`src/rtl/sequencer_fsa.sv`:
```
// One-hot 24-state timing automaton that paces each instruction, with derived pulses pA..pT and run/halt/step control.
// Optional instruction counter output enabled by defining INSTR_COUNT_EN.
module sequencer_fsa #(
  localparam int unsigned NUM_STATES = 24,
  localparam int unsigned NUM_PULSES = 20
) (
  input  logic                  clock,
  input  logic                  reset,
  input  logic                  run,
  input  logic                  step,
  input  logic                  halt_req,
  input  logic                  abort_8,
  input  logic                  abort_12,
  input  logic                  abort_14,
  output logic [NUM_STATES-1:0] fsa_out,
  output logic [NUM_PULSES-1:0] pulse_out,
  output logic                  running,
  output logic                  cycle_done
`ifdef INSTR_COUNT_EN
  ,
  output logic [15:0]           instr_count
`endif
);

  typedef enum logic {
    HALTED  = 1'b0,
    RUNNING = 1'b1
  } ctrl_state_t;

  ctrl_state_t ctrl_state;
  logic        step_mode;
  logic        stop_after;

  // An abort only matters in its own end state; the one-hot state makes the earliest end win naturally.
  always_comb begin
    cycle_done = (fsa_out[7]  & abort_8)
               | (fsa_out[11] & abort_12)
               | (fsa_out[13] & abort_14)
               | fsa_out[NUM_STATES-1];
    stop_after = halt_req | step_mode | ~run;
  end

  assign running = (ctrl_state == RUNNING);

  always_ff @(posedge clock) begin
    if (reset) begin
      ctrl_state <= HALTED;
      fsa_out    <= '0;
      step_mode  <= 1'b0;
    end else if (ctrl_state == HALTED) begin
      if (run | step) begin
        ctrl_state <= RUNNING;
        fsa_out    <= NUM_STATES'(1);
        step_mode  <= step & ~run;
      end
    end else begin
      if (cycle_done) begin
        if (stop_after) begin
          ctrl_state <= HALTED;
          fsa_out    <= '0;
        end else begin
          fsa_out <= NUM_STATES'(1);
        end
      end else begin
        fsa_out <= {fsa_out[NUM_STATES-2:0], 1'b0};
      end
    end
  end

  // Pulse decodes; truncation at a shortened end state falls out of the state never advancing further.
  always_comb begin
    pulse_out     = '0;
    pulse_out[0]  = |fsa_out[3:0];
    pulse_out[1]  = |fsa_out[2:1];
    pulse_out[2]  = |fsa_out[6:4];
    pulse_out[3]  = fsa_out[5];
    pulse_out[4]  = |fsa_out[9:8];
    pulse_out[5]  = |fsa_out[13:8];
    pulse_out[6]  = |fsa_out[12:9];
    pulse_out[7]  = |fsa_out[11:10];
    pulse_out[8]  = |fsa_out[12:11];
    pulse_out[9]  = |fsa_out[19:12];
    pulse_out[10] = |fsa_out[18:13];
    pulse_out[11] = |fsa_out[21:14];
    pulse_out[12] = |fsa_out[20:15];
    pulse_out[13] = |fsa_out[19:16];
    pulse_out[14] = |fsa_out[18:17];
    pulse_out[15] = fsa_out[18];
    pulse_out[16] = |fsa_out[23:20];
    pulse_out[17] = |fsa_out[22:21];
    pulse_out[18] = fsa_out[22];
    pulse_out[19] = fsa_out[23];
  end

`ifdef INSTR_COUNT_EN
  always_ff @(posedge clock) begin
    if (reset) begin
      instr_count <= '0;
    end else if (cycle_done) begin
      instr_count <= instr_count + 16'd1;
    end
  end
`endif

endmodule

```
`config.mk`:
```
export PLATFORM = ihp-sg13g2
export DESIGN_NAME = sequencer_fsa
export DESIGN_NICKNAME = d
export VERILOG_FILES = /design/src/rtl/sequencer_fsa.sv
export SDC_FILE = /design/constraint.sdc
export NUM_CORES = 1
export LEC_CHECK = 0
export BUFFER_PORTS_ARGS = -buffer_cell sg13g2_buf_4
export CORE_MARGIN = 25
export CORE_UTILIZATION = 49
export CTS_CLUSTER_DIAMETER = 80
export DETAILED_ROUTE_END_ITERATION = 12
export PLACE_DENSITY = 0.88
export SYNTH_ARGS = -nofsm -noshare
export SYNTH_HDL_FRONTEND = slang
export SYNTH_SLANG_ARGS = --single-unit
```
`constraint.sdc`:
```
create_clock -name clock -period 0.99 [get_ports clock]
set_clock_uncertainty 0.05 [all_clocks]
set_input_delay 0.0495 -clock clock [delete_from_list [all_inputs] [get_ports clock]]
set_output_delay 0.0495 -clock clock [all_outputs]
set_load 0.05 [all_outputs]
```
======== Yosys cells after proc, flatten, opt, wreduce, memory -nomap -nowiden ========
Index checks and enable logic that the tools add are counted.
storage, ports and cells
  bits in registers ....................... 26
  bits in latches ......................... 0
  bits in writable memories ............... 0
  memory bits (read-only) ................. 0
  input bits .............................. 8
  output and inout bits ................... 46
  logic and storage cells ................. 41
  memories kept ........................... 0
cells by class
  $add $sub $neg .......................... 0
  multipliers ............................. 0
  div/mod/pow operators ................... 0
  magnitude comparators ................... 0
  equal/unequal tests ..................... 0
  shift-type cells ........................ 0
  mux-type cells .......................... 8
  bitwise logic cells ..................... 12
  reductions and logical operators ........ 18
operators with widths
  kind                 number
  2-to-1 mux 24 bit    3
  OR reduction 6 bit   3
  OR reduction 4 bit   4
  OR reduction 8 bit   2
  OR reduction 2 bit   6
  OR 1 bit             6
  2-to-1 mux 1 bit     5
  AND 1 bit            4
  OR reduction 3 bit   1
  inverter 1 bit       2
  AND reduction 2 bit  1
  nonzero test 2 bit   1

======== Longest topological paths before layout ========
Gate-level depths: netlist of run 1.
  depth in word-level cells ............... 6
  mapped depth ............................ 6
  depth with buffers taken out ............ 4

======== Least setup slack after synthesis of run 1 ========
OpenSTA, ideal clock, no wires.
  path kind ............................... register to output
  start ................................... register fsa_out[17]
  end ..................................... output port pulse_out[11]
  arrival ................................. 1.361 ns
  data required time ...................... 0.890 ns
  setup slack ............................. -0.470 ns
  cell stages (with the launch flop) ...... 5
  path buffers ............................ 0
  cell sequence ........................... dfrbpq_1 > nor3_2 > nand2b_1 > or3_1 > or3_1
between the ends
  longest elaborated chain between the ends .. 1
ends and longest elaborated chain
  what                      RTL line  source
  start: declaration        15        output logic [NUM_STATES-1:0] fsa_out,
  start signal: assignment  65        fsa_out <= {fsa_out[NUM_STATES-2:0], 1'b0};
  OR reduction 8 bit        84        pulse_out[11] = |fsa_out[21:14];
  end: declaration          16        output logic [NUM_PULSES-1:0] pulse_out,
Every way passes these cells.

======== Worst setup path in the final report of run 1 ========
Same ends and word-level chain as after synthesis.

==> results.cfg, run 1 <==
[outcome]
status = finished with violations
violations = negative setup slack

[floorplan]
die_h_um = 118.3
dieArea_um2 = 14000
tap_cells = 0
core_area_um2 = 4349
start_util_pct = 52.57
die_w_um = 118.3
row_count = 17
boundaryPins = 54

[yosys]
yosys.area.top_type = dfrbpq_1
yosysMostFrequentCell = dfrbpq_1
synth_area_leaders = dfrbpq_1 (56%), a22oi_1 (11%), nor2_1 (7.3%), buf_16 (4.0%), or3_1 (3.9%)
ys_seq_area_share_pct = 55.74
synth_common_cells = dfrbpq_1 (26), a22oi_1 (24), nor2_1 (23)
synth_flop_cell = dfrbpq_1
synth-seq-cells = 26
netlist_area_um2 = 2286
netlist.area_leader.share_pct = 55.74
yosysWarnings = 1
synth_cells = 120
ys_types = 22
syn_area_per_cell_um2 = 19.05

[worst_setup_path]
path_class = flop to primary output
r2r_cells = 5
crit_buf_inv = 1
worstPathMaxFanout = 2
reg2reg_to = fsa_out[18]
worstReg2RegStart = fsa_out[13]
critPathSlowestCell = dfrbpq_2
path_cells = nor3_2, nand2b_1, or3_2, or3_2, buf_8
cp_top_family = simple AND/OR/NAND/NOR gates
worst-path-stages = 5
crit_path_start_kind = flop
max_stage_delay_ns = 0.22
reg2reg_slack_ns = -0.12
crit_top_cell = or3_2
cp-end-kind = primary output
worstPathArrival_ns = 1.19
cp.required_ns = 0.89

[power_and_ir_drop]
power.share.combinational_pct = 10.0
seq_power_share_pct = 71.9
switching_power_mw = 0.3558
clkPwrFrac_pct = 18.1
p_leak_nw = 82.89
p_sw_share_pct = 17.97
power_density_nw_per_um2 = 543.2
ir_drop_mv = 3.838
power.internal_mw = 1.624

[worst_hold_path]
hold_path.startpoint = halt_req
hp-class = primary input to flop
hold_end = running
hold_depth = 4

[clocking]
cts_tree = done
cts_buffers = 5
cts_max_level = 2
clk_pin_slew_ns = 0.09
ctsLongestPathBuffers = 2
cts_root_buf = buf_2
clock_sinks = 26
insertion_delay_ns = 0.21

[finish]
n_antenna_cell = 0
final_net_count = 245
drive_gt1_share_pct = 39.08
synthToLayoutAreaGrowth_pct = 59.44
fillers = 158

[placement]
gp_congestion = 0.5783
dpl.hpwl_um = 4784
io_buffers = 53
pre_cts_slack_ns = -0.008859

[sta]
holdWs_ns = 0.1900
drv_slew = 0
setup_viol = 31
max_slew_margin_pct = 88.25
drv_fanout = 0
worstMarginPinSlew_ns = 0.2946
hold_violations = 0
fin_ws_ns = -0.3035
max_freq_ghz = 0.7731
rsz0062_at_grt = true
fin_crit_sh_pct = 130.7
min_period_ns = 1.294

[route]
vias = 1368
drc = 0
firstDrtPassIters = 4
wirelength_um = 7328
wl_metal3_um = 2937
post_drt_via_cell_ratio = 5.748
metal2Wirelength_um = 4122
wl_per_cell_um = 30.79
drtAntennaViolNets = 0
metal4_length_um = 267
drt_iter0_markers = 101

[grt]
grt_max_degree = 9
grt_pass1_wl_um = 9892
grt.overflow.total = 0
first_global_vias = 1302
grt_usage_pct = 6.556
grt_antenna_before_repair = 0

[flow_run]
max_cap_violations = 0
## timing repair
action                                 in CTS  in global routing
hold buffers                                3                  0
pin swaps                                  11                 21
resized for setup                          15                 15
setup endpoints to repair                  20                 34
endpoints found under the hold margin       4                  0
setup buffers                              17                 11
cloned                                      0                  0
## area by class of cell
class / count / area, um2 / share of cell area (%)
clock buffers: 6 / 52.62 / 1.444
clock inverters: 2 / 10.89 / 0.2987
inverters: 3 / 18.14 / 0.4978
multi-input cells: 78 / 798.3 / 21.90
flip-flops and latches: 26 / 1290 / 35.39
tie cells: 26 / 188.7 / 5.177
repair buffers: 97 / 1286 / 35.29
## per-stage QoR
| step | cell area [um2] | cells | power, mW | util, % | TNS [ns] |
|---|---|---|---|---|---|
| after floorplan | 2489 | 145 | 1.584 | - | -0.8183 |
| after global placement | 3177 | 205 | 1.596 | 73.05 | 0 |
| after detailed placement | 3177 | 205 | 1.602 | 73.05 | -0.01410 |
| after CTS | 3505 | 231 | 1.951 | 80.60 | -0.3990 |
| after global routing | 3645 | 238 | 2.029 | 83.81 | -3.163 |
| final | 3645 | 238 | 1.980 | 83.81 | -2.281 |
## cell usage in the layout, fill, tap and decap left out, types with 3 or more instances in the layout
| master | instances |
|---|---|
| inv_1 | 4 |
| nor2_1 | 22 |
| dfrbpq_2 | 9 |
| a22oi_1 | 24 |
| nor3_2 | 3 |
| or2_1 | 5 |
| buf_4 | 46 |
| tiehi | 26 |
| buf_8 | 13 |
| buf_2 | 10 |
| buf_1 | 31 |
| dlygate4sd3_1 | 3 |
| or3_1 | 4 |
| dfrbpq_1 | 17 |
| or3_2 | 4 |
| nor2b_1 | 3 |
## worst min-delay path, delay by kind of cell
kind | cells | cell delay (ns)
buf+inv | 1 | 0.06
simple gates | 1 | 0.07
compound gates | 2 | 0.22
## power groups by stage
stage          sequential (mW)  clock (mW)  combinational (mW)
3_3_place_gp              1.46           0               0.139
3_5_place_dp              1.46           0               0.144
5_1_grt                   1.42       0.396               0.212
4_1_cts                   1.42       0.351               0.176
2_1_floorplan             1.47           0               0.114
6_report                  1.42       0.358               0.197
## per-layer routing
layer   GRT usage [%]  part of all wire [%]  vias to the layer above
Metal1              -                     -                      655
Metal2          18.20                    56                      673
Metal3          8.884                    40                       40
Metal4         0.3006                   3.6                        0
Metal5              0                     0                        -
## how the worst max path moves through the flow
stage                startpoint       endpoint  slack (ns)
floorplan           fsa_out[16]  pulse_out[11]       -0.39
global placement    fsa_out[16]  pulse_out[11]        0.06
detailed placement  fsa_out[11]    fsa_out[16]      -0.009
CTS                 fsa_out[18]  pulse_out[11]       -0.15
global route        fsa_out[17]  pulse_out[11]       -0.33
finish              fsa_out[17]  pulse_out[11]       -0.30
## cell families (layout without fill, tap and decap cells)
kind of cell	after synthesis	after routing	share of synthesized area, %
DFF	26	26	55.74
buffers and inverters	15	108	10.64
and+or+nand+nor	49	49	19.45
other	1	26	0.3176
AOI/OAI and AO/OA	29	29	13.85
## registers in the layout (all words and copies together) (netlist names)
name / cells
running: 1
fsa_out: 24
step_mode: 1
No activity file was read; power rests on OpenSTA's default activity.
==> run 2, diff against run 1 <==
Settings changed: ABC_CLOCK_PERIOD_IN_PS set to 990, SETUP_SLACK_MARGIN set to 0.05.
==> run 2 against run 1 <==
The flow still finishes with violations (negative setup slack). Worst setup slack improved by 0.12 ns. Register-to-register slack worse by 0.03 ns. Final area up 3.9%. Global-route usage shrank 0.44 points. Non-clock buffer count grew 5. Critical path depth unchanged. Via count up 2.7%. Combinational power hardly changed. Final cell count is 2.1% higher. Largest power group unchanged.
==> results.cfg, run 2 (synthesis gave the netlist of run 1 again) <==
[grt]
first_global_vias = 1226
grt_antenna_before_repair = 0
grt_max_degree = 9
grt_usage_pct = 6.119
grt.overflow.total = 0
grt_pass1_wl_um = 9216

[finish]
regMostFlops = fsa_out
largest_reg_flops = 24
layout_common_cells = buf_4 (44), buf_1 (29), tiehi (26)
n_antenna_cell = 0
drive_gt1_share_pct = 43.21
final_common_cell = buf_4
final_net_count = 250
synthToLayoutAreaGrowth_pct = 65.71
final_area_um2 = 3788

[sta]
fin_ws_ns = -0.1854
drv_slew = 0
max_slew_margin_pct = 90.56
rsz0062_at_grt = true
worstMarginPinSlew_ns = 0.2368
holdWs_ns = 0.1427
setup_viol = 31
hold_violations = 0
fin_crit_sh_pct = 118.7
min_period_ns = 1.175
max_freq_ghz = 0.8507
drv_fanout = 0

[placement]
gp_congestion = 0.5623
placed_cell_area_um2 = 3184
pre_cts_slack_ns = -0.02065
io_buffers = 53
dpl.hpwl_um = 4549

[route]
post_drt_via_cell_ratio = 5.782
wl_per_cell_um = 29.35
vias = 1405
drtAntennaViolNets = 0
metal2Wirelength_um = 3727
metal4_length_um = 607
drc = 0
firstDrtPassIters = 4
wirelength_um = 7131
drt_iter0_markers = 114
wl_metal3_um = 2793

[outcome]
violations = negative setup slack
status = finished with violations

[floorplan]
core_area_um2 = 4349
dieArea_um2 = 14000
die_h_um = 118.3
row_count = 17
die_w_um = 118.3
boundaryPins = 54
tap_cells = 0
start_util_pct = 52.57

[power_and_ir_drop]
clkPwrFrac_pct = 16.8
seq_power_share_pct = 73.1
power.total_mw = 1.956
power_density_nw_per_um2 = 516.3
power.share.combinational_pct = 10.1
p_leak_nw = 82.39
power.internal_mw = 1.629
ir_drop_mv = 10.77
p_sw_share_pct = 16.73
switching_power_mw = 0.3273

[worst_hold_path]
hp-class = primary input to flop

[clocking]
clk_pin_slew_ns = 0.07
cts_root_buf = buf_2
ctsLongestPathBuffers = 2
cts_buffers = 5
insertion_delay_ns = 0.20
clock_sinks = 26
cts_max_level = 2
cts_tree = done

[worst_setup_path]
crit_path_start_kind = flop
worstPathArrival_ns = 1.08
cp-end-kind = primary output
worstPathMaxFanout = 2
cp.required_ns = 0.89
path_class = flop to primary output

[flow_run]
max_cap_violations = 0
-- run 2: power groups by stage --
stage | logic [mW] | clock network [mW] | registers (mW)
final | 0.197 | 0.329 | 1.43
after global routing | 0.210 | 0.381 | 1.43
after CTS | 0.170 | 0.336 | 1.43
after detailed placement | 0.141 | 0 | 1.46
after global placement | 0.136 | 0 | 1.46
after floorplan | 0.114 | 0 | 1.47
-- run 2: final cells by class --
class | count | area, um2
clock buffers | 6 | 52.62
multi-input cells | 78 | 798.3
flip-flops and latches | 26 | 1297
tie cells | 26 | 188.7
repair buffers | 102 | 1419
fillers | 126 | 560.7
inverters | 3 | 21.77
clock inverters | 2 | 10.89
-- run 2: layer usage --
metal   global-route usage [%]  share of wire, %
Metal5                       0             0.028
Metal4                 0.06680               8.5
Metal3                   8.551                39
Metal2                   16.87                52
-- run 2: worst max-delay path, cell delays in order, from the launching register on --
cell and delay (ns):
dfrbpq_2 0.20, nor3_2 0.11, nand2b_1 0.10, or3_2 0.18
or3_2 0.19, buf_8 0.10
-- run 2: through the flow --
step | setup TNS, ns | instances | util, %
floorplan | -0.8183 | 145 | -
global placement | 0 | 205 | 73.22
detailed placement | -0.03223 | 205 | 73.22
CTS | -0.5046 | 225 | 80.81
global route | -4.631 | 243 | 87.11
finish | -2.922 | 243 | 87.11
-- run 2: repair_timing --
item                       in CTS  in global routing
setup endpoints to repair      28                 35
setup buffers                  10                 22
hold endpoints to repair        2                  0
resized for setup              24                 23
pin swaps                      23                 11
hold buffers                    3                  0
-- run 2: worst paths after layout --
path | from | to | slack (ns) | cells after the start
max | fsa_out[18] | pulse_out[11] | -0.19 | 5
min reg2reg | step_mode | step_mode | 0.29 | 2
min | step | fsa_out[22] | 0.14 | 5
max reg2reg | fsa_out[11] | fsa_out[20] | -0.15 | 7
==> run 3, diff against run 2 <==
Settings changed: GPL_ROUTABILITY_DRIVEN set to 0, TNS_END_PERCENT set to 50.
==> run 3 against run 2 <==
Critical path depth stayed put. Sequential power hardly changed. Non-clock buffer count is 11 lower. Global-route usage is 0.17 points higher. The run still ends with negative setup slack unresolved. Final cell count is 4.5% lower. Highest routed layer is now Metal4. Critical path type unchanged. First-iteration DRC count is 16% lower. Maximum frequency is 5.2% lower. Register-to-register slack better by 0.07 ns. Via count is 3.9% lower.
==> results.cfg, run 3 (synthesis gave the netlist of run 1 again) <==
[placement]
place_inst = 207
dpl.hpwl_um = 4750
io_buffers = 53
placed_cell_area_um2 = 3193

[sta]
worstMarginPinSlew_ns = 0.1880
tns_ns = -1.667
fin_ws_ns = -0.2495
min_period_ns = 1.239
drv_fanout = 0
max_slew_margin_pct = 92.50
max_freq_ghz = 0.8068
hold_violations = 0
setup_viol = 31
fin_crit_sh_pct = 125.2
rsz0062_at_grt = true
drv_slew = 0

[finish]
final_net_count = 239
largest_reg_flops = 24
final_common_cell = buf_4
regArea_um2 = 1297
final_cells = 232
n_antenna_cell = 0
regMostFlops = fsa_out
fillers = 153
drive_gt1_share_pct = 39.66
layout_common_cells = buf_4 (50), buf_1 (26), tiehi (26)
multi_input_area_um2 = 782.0
synthToLayoutAreaGrowth_pct = 56.11
final_area_um2 = 3569

[clocking]
clk_pin_slew_ns = 0.08
insertion_delay_ns = 0.21
cts_tree = done
cts_root_buf = buf_2
cts_max_level = 2
clock_sinks = 26
ctsLongestPathBuffers = 2
cts_buffers = 5

[grt]
grt_pass1_wl_um = 9468
grt.overflow.total = 0
grt_max_degree = 9
grt_antenna_before_repair = 0
grt_usage_pct = 6.287
first_global_vias = 1265

[worst_hold_path]
hp-class = primary input to flop

[route]
drt_iter0_markers = 96
post_drt_via_cell_ratio = 5.819
wirelength_um = 6581
wl_per_cell_um = 28.37
drtAntennaViolNets = 0
firstDrtPassIters = 4
vias = 1350
drc = 0

[power_and_ir_drop]
power_density_nw_per_um2 = 551.2
ir_drop_mv = 5.612
p_leak_nw = 88.31

[worst_setup_path]
max_stage_delay_ns = 0.21
critPathSlowestCell = dfrbpq_2
crit_top_cell = or3_2
worstPathArrival_ns = 1.14
crit_path_start_kind = flop
path_cells = nor3_2, nand2b_1, or3_2, or3_2, buf_8
cp.required_ns = 0.89
worstPathMaxFanout = 2
cp-end-kind = primary output
path_class = flop to primary output

[outcome]
violations = negative setup slack
status = finished with violations

[floorplan]
boundaryPins = 54
core_area_um2 = 4349
tap_cells = 0
row_count = 17
start_util_pct = 52.57
dieArea_um2 = 14000
die_h_um = 118.3
die_w_um = 118.3

[flow_run]
max_cap_violations = 0
## run 3: cell types whose count changed in the layout (fill, tap and decap cells not counted), sizes merged
| cell | previous run | this run |
|---|---|---|
| buf | 105 | 94 |
## run 3: final timing paths
| kind | end | depth (start not counted) | start | slack (ns) |
|---|---|---|---|---|
| max | pulse_out[11] | 5 | fsa_out[16] | -0.25 |
| min | running | 3 | run | 0.11 |
| max reg2reg | fsa_out[19] | 6 | fsa_out[11] | -0.08 |
| min reg2reg | step_mode | 2 | step_mode | 0.28 |
## run 3: where the power goes
part	switching, mW	internal, mW
clock	0.232	0.119
sequential	0.00782	1.42
combinational	0.101	0.0882
## run 3: cell type report
| type | instances | area share [%] |
|---|---|---|
| Inverter | 3 | 0.5084 |
| Multi-Input combinational cell | 78 | 21.91 |
| Clock buffer | 6 | 1.474 |
| Tie cell | 26 | 5.287 |
| Clock inverter | 2 | 0.3050 |
| Sequential cell | 26 | 36.35 |
| Timing Repair Buffer | 91 | 34.16 |
## run 3: worst max-delay path, delay by kind of cell, from the launching register on
family,cells,cell delay (ns)
buf+inv,1,0.10
simple gates,4,0.63
flops,1,0.21
## run 3: routing by layer
metal	wire length [um]	GRT usage, %	vias to the layer above
Metal5	0	0	-
Metal4	234	0	0
Metal3	2654	8.679	55
Metal2	3692	17.54	654
Metal1	-	-	641
## run 3: repair_timing
item | 4_1_cts | 5_1_grt
gates resized for setup | 18 | 9
setup buffers | 9 | 5
hold buffers | 3 | 0
endpoints found under the hold margin | 4 | 0
pin swaps | 20 | 12
endpoints found under the setup margin | 27 | 35
## run 3: metrics by stage
| step | utilization [%] | hold WS [ns] | setup slack [ns] | power, mW |
|---|---|---|---|---|
| finish | 82.06 | 0.1099 | -0.2495 | 1.967 |
| global route | 82.06 | 0.1022 | -0.2980 | 2.012 |
| CTS | 79.98 | 0.08897 | -0.1613 | 1.942 |
| detailed placement | 73.43 | 0.1699 | -0.07044 | 1.601 |
| global placement | 73.43 | 0.1654 | 0.03917 | 1.596 |
| floorplan | - | 0.08514 | -0.3932 | 1.586 |
